File: config.mk
export PLATFORM = asap7
export DESIGN_NAME = i2c_xfer_sequencer
export DESIGN_NICKNAME = d
export VERILOG_FILES = /design/src/rtl/i2c_xfer_sequencer.sv
export SDC_FILE = /design/constraint.sdc
export NUM_CORES = 1
export LEC_CHECK = 0
export BUFFER_PORTS_ARGS = -buffer_cell BUFx2_ASAP7_75t_R
export CORE_MARGIN = 1
export CORE_UTILIZATION = 40
export CORNER = TC
export CTS_BUF_LIST = BUFx2_ASAP7_75t_R
export DETAILED_ROUTE_END_ITERATION = 7
export PLACE_DENSITY = 0.67
export SYNTH_ARGS = -nofsm -noshare
export SYNTH_HDL_FRONTEND = slang
export SYNTH_SLANG_ARGS = --single-unit
File: constraint.sdc
# times in ps, capacitances in fF
create_clock -name pclk_i -period 450 [get_ports pclk_i]
set_input_delay 67.5 -clock pclk_i [delete_from_list [all_inputs] [get_ports pclk_i]]
set_output_delay 67.5 -clock pclk_i [all_outputs]
set_load 1 [all_outputs]
File: src/rtl/i2c_xfer_sequencer.sv
// i2c_xfer_sequencer: drives one byte transfer through a memory-mapped I2C
// controller over APB. It programs the prescaler, the address byte, the TX
// byte (writes only) and the command register, polls status until done,
// then fetches the RX byte on a successful read.
//
// Optional feature: define I2C_SEQ_TIMEOUT_EN to count status polls and abort
// after TIMEOUT polls without completion. The abort clears the core enable in
// the command register and raises timeout_o. Without the macro the block
// polls forever and timeout_o is tied low.
//
// Ports:
//   pclk_i, preset_n_i        clock, async active-low reset
//   start_i                   transfer request, sampled only when idle
//   dev_addr_i, rw_i, wdata_i transfer parameters, captured on accepted start
//   busy_o, done_o            transfer in progress / one-cycle completion
//   nack_o, timeout_o         error flags, held until the next accepted start
//   rdata_o                   received byte (updated on a successful read only)
//   psel_o .. pwdata_o        APB master request
//   prdata_i, pready_i        APB completer response
module i2c_xfer_sequencer #(
  parameter logic [7:0]  PRESCALER = 8'h04,
  parameter logic [7:0]  CMD_GO    = 8'h44,
  parameter int unsigned DONE_BIT  = 0,
  parameter int unsigned NACK_BIT  = 1,
  parameter int unsigned POLL_GAP  = 8,
  parameter logic [15:0] TIMEOUT   = 16'd1000
) (
  input  logic        pclk_i,
  input  logic        preset_n_i,
  input  logic        start_i,
  input  logic [6:0]  dev_addr_i,
  input  logic        rw_i,
  input  logic [7:0]  wdata_i,
  output logic        busy_o,
  output logic        done_o,
  output logic        nack_o,
  output logic        timeout_o,
  output logic [7:0]  rdata_o,
  output logic        psel_o,
  output logic        penable_o,
  output logic        pwrite_o,
  output logic [31:0] paddr_o,
  output logic [31:0] pwdata_o,
  input  logic [31:0] prdata_i,
  input  logic        pready_i
);

  localparam int unsigned APB_W = 32;
  localparam int unsigned BYTE_W = 8;
  localparam int unsigned CNT_W = 16;
  localparam logic [2:0] DONE_IDX = 3'(DONE_BIT);
  localparam logic [2:0] NACK_IDX = 3'(NACK_BIT);

  localparam logic [APB_W-1:0] A_PRESC = 32'h0000_0000;
  localparam logic [APB_W-1:0] A_CMD   = 32'h0000_0001;
  localparam logic [APB_W-1:0] A_TX    = 32'h0000_0002;
  localparam logic [APB_W-1:0] A_RX    = 32'h0000_0003;
  localparam logic [APB_W-1:0] A_ADDR  = 32'h0000_0004;
  localparam logic [APB_W-1:0] A_STAT  = 32'h0000_0005;

  typedef enum logic [3:0] {
    IDLE, W_PRESC, W_ADDR, W_TX, W_CMD, POLL, GAP, R_RX, FIN
  } state_t;

  state_t             state_q, state_n;
  logic               psel_q, psel_n, penable_q, penable_n, pwrite_q, pwrite_n;
  logic [APB_W-1:0]   paddr_q, paddr_n, pwdata_q, pwdata_n;
  logic               busy_q, busy_n, done_q, done_n, nack_q, nack_n;
  logic [BYTE_W-1:0]  rdata_q, rdata_n;
  logic [6:0]         dev_q, dev_n;
  logic               rw_q, rw_n;
  logic [BYTE_W-1:0]  tx_q, tx_n;
  logic [7:0]         gap_q, gap_n;
  logic [BYTE_W-1:0]  stat_c;
  logic               aborting;
  logic               unused_bits;

  assign stat_c = prdata_i[BYTE_W-1:0];

`ifdef I2C_SEQ_TIMEOUT_EN
  logic             timeout_q, timeout_n;
  logic [CNT_W-1:0] poll_cnt_q, poll_cnt_n;
  assign aborting    = timeout_q;
  assign timeout_o   = timeout_q;
  assign unused_bits = ^prdata_i[APB_W-1:BYTE_W];
`else
  assign aborting    = 1'b0;
  assign timeout_o   = 1'b0;
  assign unused_bits = ^{prdata_i[APB_W-1:BYTE_W], TIMEOUT, CNT_W[0]};
`endif

  // Next-state and next-output logic; every APB state walks setup -> access
  // -> (pready) completion, and the cycle after completion is always bus-idle.
  always_comb begin
    state_n   = state_q;
    psel_n    = psel_q;
    penable_n = penable_q;
    pwrite_n  = pwrite_q;
    paddr_n   = paddr_q;
    pwdata_n  = pwdata_q;
    nack_n    = nack_q;
    rdata_n   = rdata_q;
    dev_n     = dev_q;
    rw_n      = rw_q;
    tx_n      = tx_q;
    gap_n     = gap_q;
    busy_n    = 1'b0;
    done_n    = 1'b0;
`ifdef I2C_SEQ_TIMEOUT_EN
    timeout_n  = timeout_q;
    poll_cnt_n = poll_cnt_q;
`endif

    case (state_q)
      IDLE: begin
        if (start_i) begin
          dev_n   = dev_addr_i;
          rw_n    = rw_i;
          tx_n    = wdata_i;
          nack_n  = 1'b0;
`ifdef I2C_SEQ_TIMEOUT_EN
          timeout_n  = 1'b0;
          poll_cnt_n = '0;
`endif
          state_n = W_PRESC;
          psel_n  = 1'b1;
        end
      end

      // POLL_GAP idle cycles on top of the mandatory post-access idle cycle
      GAP: begin
        if (gap_q == 8'd0) begin
          state_n = POLL;
          psel_n  = 1'b1;
        end else begin
          gap_n = gap_q - 8'd1;
        end
      end

      FIN: state_n = IDLE;

      W_PRESC, W_ADDR, W_TX, W_CMD, POLL, R_RX: begin
        if (!psel_q) begin
          psel_n = 1'b1;
        end else if (!penable_q) begin
          penable_n = 1'b1;
        end else if (pready_i) begin
          psel_n    = 1'b0;
          penable_n = 1'b0;
          case (state_q)
            W_PRESC: state_n = W_ADDR;
            W_ADDR:  state_n = rw_q ? W_CMD : W_TX;
            W_TX:    state_n = W_CMD;
            W_CMD:   state_n = aborting ? FIN : POLL;
            POLL: begin
`ifdef I2C_SEQ_TIMEOUT_EN
              poll_cnt_n = poll_cnt_q + 16'd1;
`endif
              if (stat_c[DONE_IDX]) begin
                nack_n  = stat_c[NACK_IDX];
                state_n = (rw_q && !stat_c[NACK_IDX]) ? R_RX : FIN;
              end else begin
                state_n = GAP;
                gap_n   = 8'(POLL_GAP);
`ifdef I2C_SEQ_TIMEOUT_EN
                if (poll_cnt_n == TIMEOUT) begin
                  timeout_n = 1'b1;
                  state_n   = W_CMD;
                end
`endif
              end
            end
            R_RX: begin
              rdata_n = stat_c;
              state_n = FIN;
            end
            default: state_n = IDLE;
          endcase
        end
      end

      default: begin
        state_n   = IDLE;
        psel_n    = 1'b0;
        penable_n = 1'b0;
      end
    endcase

    // Request fields are loaded on entry to setup and held through completion
    if (psel_n && !psel_q) begin
      case (state_n)
        W_PRESC: begin paddr_n = A_PRESC; pwrite_n = 1'b1; pwdata_n = {24'h0, PRESCALER}; end
        W_ADDR:  begin paddr_n = A_ADDR;  pwrite_n = 1'b1; pwdata_n = {24'h0, dev_q, rw_q}; end
        W_TX:    begin paddr_n = A_TX;    pwrite_n = 1'b1; pwdata_n = {24'h0, tx_q}; end
        W_CMD: begin
          paddr_n  = A_CMD;
          pwrite_n = 1'b1;
          pwdata_n = {24'h0, aborting ? (CMD_GO & 8'hBF) : CMD_GO};
        end
        POLL:    begin paddr_n = A_STAT;  pwrite_n = 1'b0; pwdata_n = '0; end
        R_RX:    begin paddr_n = A_RX;    pwrite_n = 1'b0; pwdata_n = '0; end
        default: ;
      endcase
    end

    busy_n = (state_n != IDLE) && (state_n != FIN);
    done_n = (state_n == FIN);
  end

  // State and output registers
  always_ff @(posedge pclk_i or negedge preset_n_i) begin
    if (!preset_n_i) begin
      state_q   <= IDLE;
      psel_q    <= 1'b0;
      penable_q <= 1'b0;
      pwrite_q  <= 1'b0;
      paddr_q   <= '0;
      pwdata_q  <= '0;
      busy_q    <= 1'b0;
      done_q    <= 1'b0;
      nack_q    <= 1'b0;
      rdata_q   <= '0;
      dev_q     <= '0;
      rw_q      <= 1'b0;
      tx_q      <= '0;
      gap_q     <= '0;
`ifdef I2C_SEQ_TIMEOUT_EN
      timeout_q  <= 1'b0;
      poll_cnt_q <= '0;
`endif
    end else begin
      state_q   <= state_n;
      psel_q    <= psel_n;
      penable_q <= penable_n;
      pwrite_q  <= pwrite_n;
      paddr_q   <= paddr_n;
      pwdata_q  <= pwdata_n;
      busy_q    <= busy_n;
      done_q    <= done_n;
      nack_q    <= nack_n;
      rdata_q   <= rdata_n;
      dev_q     <= dev_n;
      rw_q      <= rw_n;
      tx_q      <= tx_n;
      gap_q     <= gap_n;
`ifdef I2C_SEQ_TIMEOUT_EN
      timeout_q  <= timeout_n;
      poll_cnt_q <= poll_cnt_n;
`endif
    end
  end

  assign psel_o    = psel_q;
  assign penable_o = penable_q;
  assign pwrite_o  = pwrite_q;
  assign paddr_o   = paddr_q;
  assign pwdata_o  = pwdata_q;
  assign busy_o    = busy_q;
  assign done_o    = done_q;
  assign nack_o    = nack_q;
  assign rdata_o   = rdata_q;

endmodule

==> results of run 1 <==
[through the flow]
| stage | instances | cell area, µm² |
|---|---|---|
| finish | 511 | 51.3 |
| global route | 511 | 51.3 |
| CTS | 511 | 51.3 |
| detailed placement | 504 | 50.8 |
| global placement | 504 | 50.8 |
| floorplan | 440 | 50.0 |
[critical path, stage by stage (launching register included)]
cell and delay (ps):
DFFASRHQNx1 103, XNOR2x2 50, AOI21x1 42, OA21x2 33, OA21x2 26, NOR2x2 26
INVx2 36, AND4x1 39, OA31x2 28
[routing by layer]
metal	vias up	global-route usage (%)	routed length, µm	share of wire [%]
M1	1155	-	-	-
M2	1594	13.5	304	38
M3	184	11.4	380	47
M4	72	2.18	67	8.3
M5	0	3.12	56	6.9
M6	0	0	0	0
M7	-	0	0	0
[Yosys cell counts, drive strengths merged]
master	instances
AOI221	1
NAND2	4
TIEHI	1
OA31	8
AND4	8
TIELO	1
AO32	2
OR3	9
OA22	2
AO31	1
AND2	11
BUF	70
OAI21	4
AO221	1
AO21	42
AOI21	4
INV	41
OAI22	1
AOI22	6
AND5	1
OR4	3
AO33	1
OA211	2
AND3	17
NOR2	26
DFFASRHQN	52
XNOR2	1
AO211	2
OR2	1
OA21	13
[cell families after synthesis]
| group | count (synthesis) | share of synthesized area, % |
|---|---|---|
| AO/OA/AOI/OAI | 90 | 23.5 |
| other | 2 | 0.192 |
| AND/OR/NAND/NOR | 80 | 16.1 |
| XOR/XNOR | 1 | 0.353 |
| buffers and inverters | 111 | 16.6 |
| flip-flops | 52 | 43.3 |
[final cells by class]
cell class	instances	area, µm²
clock buffer	5	0.365
clock inverter	2	0.146
fill	644	60.7
inverter	41	1.90
multi-input combinational	171	18.1
sequential	52	19.7
tap	78	2.27
tie	106	4.64
timing repair buffer	56	4.14
[flip-flops by register name (all words and copies together) (netlist names)]
name / flops
gap_q: 8
pwdata_o: 8
rdata_o: 8
tx_q: 8
dev_q: 7
paddr_o: 3
state_q: 3
busy_o: 1
done_o: 1
nack_o: 1
penable_o: 1
psel_o: 1
pwrite_o: 1
rw_q: 1
[power by group]
group          leakage, nW  switching, mW  total [mW]  internal [mW]
Combinational         21.6          0.206       0.391          0.185
Sequential            8.74         0.0548       0.279          0.225
Clock                0.495         0.0430      0.0562         0.0132
[worst max-delay path by stage]
| stage | start | to | slack [ps] |
|---|---|---|---|
| 2_1_floorplan | state_q[1] | pwdata_o[1] | 112 |
| 3_3_place_gp | state_q[2] | pwdata_o[6] | 63 |
| 3_5_place_dp | state_q[2] | pwdata_o[6] | 61 |
| 4_1_cts | state_q[2] | pwdata_o[6] | 57 |
| 5_1_grt | state_q[2] | pwdata_o[6] | 45 |
| 6_report | state_q[2] | pwdata_o[6] | 54 |
==> flow_summary.toml, run 1 <==
[status]
outcome = "finished, final reports clean"

[cts]
cts_inserted_buffers = 5
clock-sinks = 52
cts_tree = "done"
h-tree-depth = 2
cts_resized = 0
path_clk_slew_ps = 47
root_buffer = "BUFx2"
cts_hold_buffers = 0
cts_setup_buffers = 0
ctsLongestPathBuffers = 2
insertion_delay_ps = 60

[critical_path]
path_class = "reg2reg"
critPathLaunchType = "flop"
crit_path_end_kind = "flop"
timing.rr.end = "pwdata_o[6]"
rr_startpoint = "state_q[2]"
rrSetupSlack_ps = 54
required_ps = 499
cp.arrival_ps = 445
crit_path_max_fanout = 13
worstRegToRegCells = 8

[final_layout]
areaGrowthSynthToFinish_pct = 12.8
final_common_cell = "BUFx2"
final_cell_mix = "BUFx2 (57), TIELOx1 (54), DFFASRHQNx1 (52), TIEHIx1 (52), AO21x1 (41)"
n_antenna_cell = 0
layout.nets = 485
fin_util_pct = 45.8
drive_gt1_share_pct = 25.9

[sta]
worst_slew_pin_slew_ps = 248
slew_viol_final = 0
grt_setup_unrepaired = "false"
fin_ws_ps = 54.0
tns_ps = 0
max_freq_mhz = 2530
post-route-period-util_pct = 88.0
skew_ps = 7.64
finalHoldViolCount = 0
maxSlewHeadroom_pct = 22.5
whs_ps = 20.4
setup_viol = 0
period_minus_slack_ps = 396

[logic_synthesis]
synth_top_area_share_pct = 43.3
syn_inst = 336
ys_seq_elements = 52
synth.largest_area_cell = "DFFASRHQNx1"
ys_warn_count = 1
syn_area_um2 = 45.5
ys_top_cells_by_area = "DFFASRHQNx1 (43%), BUFx2 (9.3%), AO21x1 (7.9%), NOR2x1 (4.8%), OA31x2 (3.8%)"
synth_area_per_cell_um2 = 0.135
ys_types = 39
ys_seq_area_share_pct = 43.3

[global_routing]
gr-total-overflow = 0
grt_pass1_wl_um = 1310
grt_max_degree = 53
grt_pass1_vias = 2875
grtUsageTotal_pct = 6.10

[placed_design]
finalWeightedCongestion = 0.535
hpwlAfterDp_um = 624
dp_slack_ps = 61.4
io_buffers = 52

[power_and_ir_drop]
p_per_area_nw_per_um2 = 14200
power_leakage_nw = 30.8
peakVddDrop_v = 0.00418
finalPower_mw = 0.727

[floorplanning]
io_pins = 131
dieArea_um2 = 160
die_x_um = 12.7
coreArea_um2 = 112
num_rows = 39
start_util_pct = 40.6
die_h_um = 12.7

[hold_path]
hold_depth = 2
holdPathEnd = "dev_q[5]"
hp-class = "in2reg"
hp-start = "dev_addr_i[5]"

[detailed_routing]
wl_um = 808
wl_per_cell_um = 1.58
drt_first_pass_iters = 3
num_vias = 3005
drt_iter0_markers = 128
drc = 0
routed_via_density = 5.88
final_antenna_net_count = 0

[job]
maxCapViolCount = 0
Power figures use the tool's default switching activity.
==> run 2: changes to the inputs <==
Clock period 450 ps to 500 ps, I/O delays scaled along.
==> flow_summary.toml, run 2 (synthesis results as in run 1) <==
[status]
outcome = "finished, final reports clean"

[final_layout]
seq_area_um2 = 19.7
fin_cells = 509
fin_util_pct = 45.6
areaGrowthSynthToFinish_pct = 12.4
multi_input_area_um2 = 18.1
layout.nets = 483
final_cell_mix = "BUFx2 (57), TIELOx1 (54), DFFASRHQNx1 (52), TIEHIx1 (52), AO21x1 (41)"
final_common_cell = "BUFx2"
fillers = 611
drive_gt1_share_pct = 25.5
n_antenna_cell = 0

[sta]
finalHoldViolCount = 0
slew_viol_final = 0
whs_ps = 27.3
setup_viol = 0
post-route-period-util_pct = 81.1
worst_slew_pin_slew_ps = 234
tns_ps = 0
grt_setup_unrepaired = "false"
skew_ps = 5.90
maxSlewHeadroom_pct = 26.8
max_freq_mhz = 2470
period_minus_slack_ps = 406

[critical_path]
path_class = "reg2reg"
rr_startpoint = "state_q[1]"
crit_path_max_incr_delay_ps = 105
worstRegToRegCells = 8
cpMostUsedCell = "OA21x2"
path_cells = "XNOR2x2 -> AOI21x1 -> OA21x2 -> OA21x2 -> NOR2x2 -> INVx2 -> AND4x1 -> OA31x2"
cp.arrival_ps = 449
critPathLaunchType = "flop"
timing.rr.end = "pwdata_o[6]"
crit_slowest_cell = "DFFASRHQNx1"
crit_path_end_kind = "flop"
rrSetupSlack_ps = 94
crit_path_max_fanout = 13
required_ps = 544

[floorplanning]
die_x_um = 12.7
coreArea_um2 = 112
die_h_um = 12.7
start_util_pct = 40.6
dieArea_um2 = 160
io_pins = 131
num_rows = 39

[power_and_ir_drop]
power_leakage_nw = 30.5
intPower_mw = 0.379
p_sw_mw = 0.273
p_per_area_nw_per_um2 = 12700
swShare_pct = 41.8
seq_power_share_pct = 38.6
p_clk_share_pct = 7.8
finalPower_mw = 0.652
peakVddDrop_v = 0.00429
p_comb_share_pct = 53.6

[global_routing]
grt_max_degree = 53
grt_pass1_wl_um = 1310
grtUsageTotal_pct = 6.12
gr-total-overflow = 0
grt_pass1_vias = 2848

[detailed_routing]
drc = 0
final_antenna_net_count = 0
drt_iter0_markers = 74
drt_first_pass_iters = 3
routed_via_density = 5.96
wl_um = 821
wl_per_cell_um = 1.61
num_vias = 3032

[hold_path]
holdPathEnd = "dev_q[6]"
hold_depth = 2
hp-class = "in2reg"
hp-start = "dev_addr_i[6]"

[placed_design]
place_inst = 502
finalWeightedCongestion = 0.534
hpwlAfterDp_um = 625
io_buffers = 52

[cts]
cts_tree = "done"
insertion_delay_ps = 59
cts_inserted_buffers = 5
h-tree-depth = 2
path_clk_slew_ps = 45
root_buffer = "BUFx2"
cts_resized = 0
clock-sinks = 52
cts_hold_buffers = 0
ctsLongestPathBuffers = 2
cts_setup_buffers = 0

[job]
maxCapViolCount = 0
==> run 2: changes by cell type in the layout (fill, tap and decap cells not counted) <==
cell / change
BUFx3: -2
INVx4: -1
INVx2: -1
INVx3: +2
==> run 2: area by class of cell <==
| type | instances | share of cell area, % |
|---|---|---|
| clock inverter | 2 | 0.285 |
| multi-input combinational | 171 | 35.5 |
| clock buffer | 5 | 0.713 |
| tie | 106 | 9.07 |
| sequential | 52 | 38.6 |
| tap | 78 | 4.45 |
| inverter | 41 | 3.71 |
| timing repair buffer | 54 | 7.76 |
==> run 2: worst max-delay path by stage <==
stage | from | endpoint | slack, ps | cells past startpoint
2_1_floorplan | state_q[1] | pwdata_o[1] | 162 | 9
3_3_place_gp | state_q[1] | pwdata_o[6] | 107 | 8
3_5_place_dp | state_q[1] | pwdata_o[6] | 105 | 8
4_1_cts | state_q[1] | pwdata_o[6] | 96 | 8
5_1_grt | state_q[1] | pwdata_o[6] | 82 | 8
6_report | state_q[1] | pwdata_o[6] | 94 | 8
==> run 2: power groups by stage <==
stage	Clock, mW	Combinational (mW)	Sequential [mW]
2_1_floorplan	0	0.330	0.241
3_3_place_gp	0	0.347	0.256
3_5_place_dp	0	0.350	0.257
4_1_cts	0.0520	0.351	0.252
5_1_grt	0.0554	0.369	0.256
6_report	0.0509	0.349	0.252
==> run 2: metrics by stage <==
stage	setup slack, ps	area, µm²
floorplan	162	50.0
global placement	107	50.6
detailed placement	105	50.6
CTS	95.8	51.1
global route	81.8	51.1
finish	94.4	51.1
==> run 2: critical path: cells and delay by family (launching register included) <==
| kind | cells | cell delay [ps] |
|---|---|---|
| buffers and inverters | 1 | 35 |
| DFF | 1 | 105 |
| xor gates and xnor gates | 1 | 52 |
| AOI/OAI and AO/OA | 4 | 131 |
| and+or+nand+nor | 2 | 64 |
==> run 2: per-layer routing <==
layer | share of wire (%) | wire length, µm | vias to the layer above | global-route usage (%)
M1 | - | - | 1151 | -
M7 | 0 | 0 | - | 0
M3 | 47 | 387 | 185 | 11.6
M2 | 38 | 310 | 1625 | 13.4
M6 | 0 | 0 | 0 | 0
M5 | 6.8 | 56 | 0 | 2.97
M4 | 8.2 | 67 | 71 | 2.23
==> run 3: changes to the inputs <==
Clock period 500 ps to 410 ps, I/O delays scaled along.
==> flow_summary.toml, run 3 (synthesis results as in run 1) <==
[placed_design]
io_buffers = 52
hpwlAfterDp_um = 635
detailed_place.area_um2 = 50.9
finalWeightedCongestion = 0.538

[critical_path]
critPathLaunchType = "flop"
crit_path_max_fanout = 13
crit_path_end_kind = "flop"
cp.arrival_ps = 425
required_ps = 455
path_class = "reg2reg"
rrSetupSlack_ps = 30

[power_and_ir_drop]
finalPower_mw = 0.803
p_per_area_nw_per_um2 = 15600
intPower_mw = 0.468
seq_power_share_pct = 38.0
power_leakage_nw = 30.9
swShare_pct = 41.8
peakVddDrop_v = 0.00544
p_sw_mw = 0.336
p_comb_share_pct = 54.2
p_clk_share_pct = 7.8

[global_routing]
grt_max_degree = 53
grt_pass1_vias = 2878
grt_pass1_wl_um = 1320
grtUsageTotal_pct = 6.21
gr-total-overflow = 0

[cts]
cts_tree = "done"
ctsLongestPathBuffers = 2
path_clk_slew_ps = 46
cts_setup_buffers = 0
cts_resized = 0
root_buffer = "BUFx2"
insertion_delay_ps = 59
clock-sinks = 52
cts_hold_buffers = 0
h-tree-depth = 2
cts_inserted_buffers = 5

[detailed_routing]
drt_iter0_markers = 52
wl_per_cell_um = 1.60
wl_um = 822
routed_via_density = 5.89
drt_first_pass_iters = 4
final_antenna_net_count = 0
drc = 0
num_vias = 3022

[floorplanning]
coreArea_um2 = 112
start_util_pct = 40.6
num_rows = 39
die_h_um = 12.7
dieArea_um2 = 160
die_x_um = 12.7
io_pins = 131

[hold_path]
hp-class = "in2reg"

[final_layout]
drive_gt1_share_pct = 26.2
fin_util_pct = 45.9
layout.nets = 486
areaGrowthSynthToFinish_pct = 13.1
final_common_cell = "BUFx2"
final_cell_mix = "BUFx2 (57), TIELOx1 (54), DFFASRHQNx1 (52), TIEHIx1 (52), AO21x1 (41)"
n_antenna_cell = 0
final_area_um2 = 51.4

[sta]
tns_ps = 0
finalHoldViolCount = 0
whs_ps = 13.4
worst_slew_pin_slew_ps = 226
maxSlewHeadroom_pct = 29.5
period_minus_slack_ps = 380
post-route-period-util_pct = 92.8
grt_setup_unrepaired = "false"
slew_viol_final = 0
max_freq_mhz = 2630
setup_viol = 0
skew_ps = 5.57

[status]
outcome = "finished, final reports clean"

[job]
maxCapViolCount = 0
## run 3: critical path: stages, from the launching register on
cell and delay, ps:
DFFASRHQNx1 103, INVx1 34, AND5x1 50, AO21x1 23, OA21x2 26, NOR2x2 26
INVx2 35, AND4x1 38, OA31x2 28
## run 3: final cells by class
class	count	area, µm²
clock buffer	5	0.365
fill	628	60.6
clock inverter	3	0.190
timing repair buffer	57	4.23
multi-input combinational	171	18.1
tie	106	4.64
inverter	41	1.90
sequential	52	19.7
tap	78	2.27
## run 3: through the flow
| step | setup WS, ps | std cells |
|---|---|---|
| CTS | 31.0 | 513 |
| finish | 29.5 | 513 |
| detailed placement | 39.4 | 505 |
| floorplan | 71.7 | 440 |
| global placement | 44.5 | 505 |
| global route | 19.2 | 513 |
## run 3: power by group through the flow
stage                     sequential, mW  combinational (mW)  clock [mW]
after floorplan                    0.294               0.403           0
after detailed placement           0.312               0.435           0
after global routing               0.311               0.458      0.0683
after global placement             0.311               0.431           0
after CTS                          0.306               0.437      0.0645
final                              0.305               0.435      0.0628
## run 3: layer usage
layer  part of all wire [%]  GRT usage [%]  up-vias  routed length [µm]
M6                        0              0        0                   0
M2                       36           13.1     1602                 295
M1                        -              -     1158                   -
M3                       47           11.9      192                 386
M7                        0              0        -                   0
M4                      9.6           2.50       70                  79
M5                      7.3           3.22        0                  60
## run 3: final timing paths
| check | depth (start not counted) | end | start |
|---|---|---|---|
| worst min-delay path | 2 | dev_q[5] | dev_addr_i[5] |
| min in group asynchronous | 1 | gap_q[6] | preset_n_i |
| worst min register to register | 1 | pwdata_o[1] | pwdata_o[1] |
| worst max register to register | 8 | pwdata_o[6] | state_q[2] |
| worst max-delay path | 8 | pwdata_o[6] | state_q[2] |
| max in group asynchronous | 1 | pwdata_o[0] | preset_n_i |
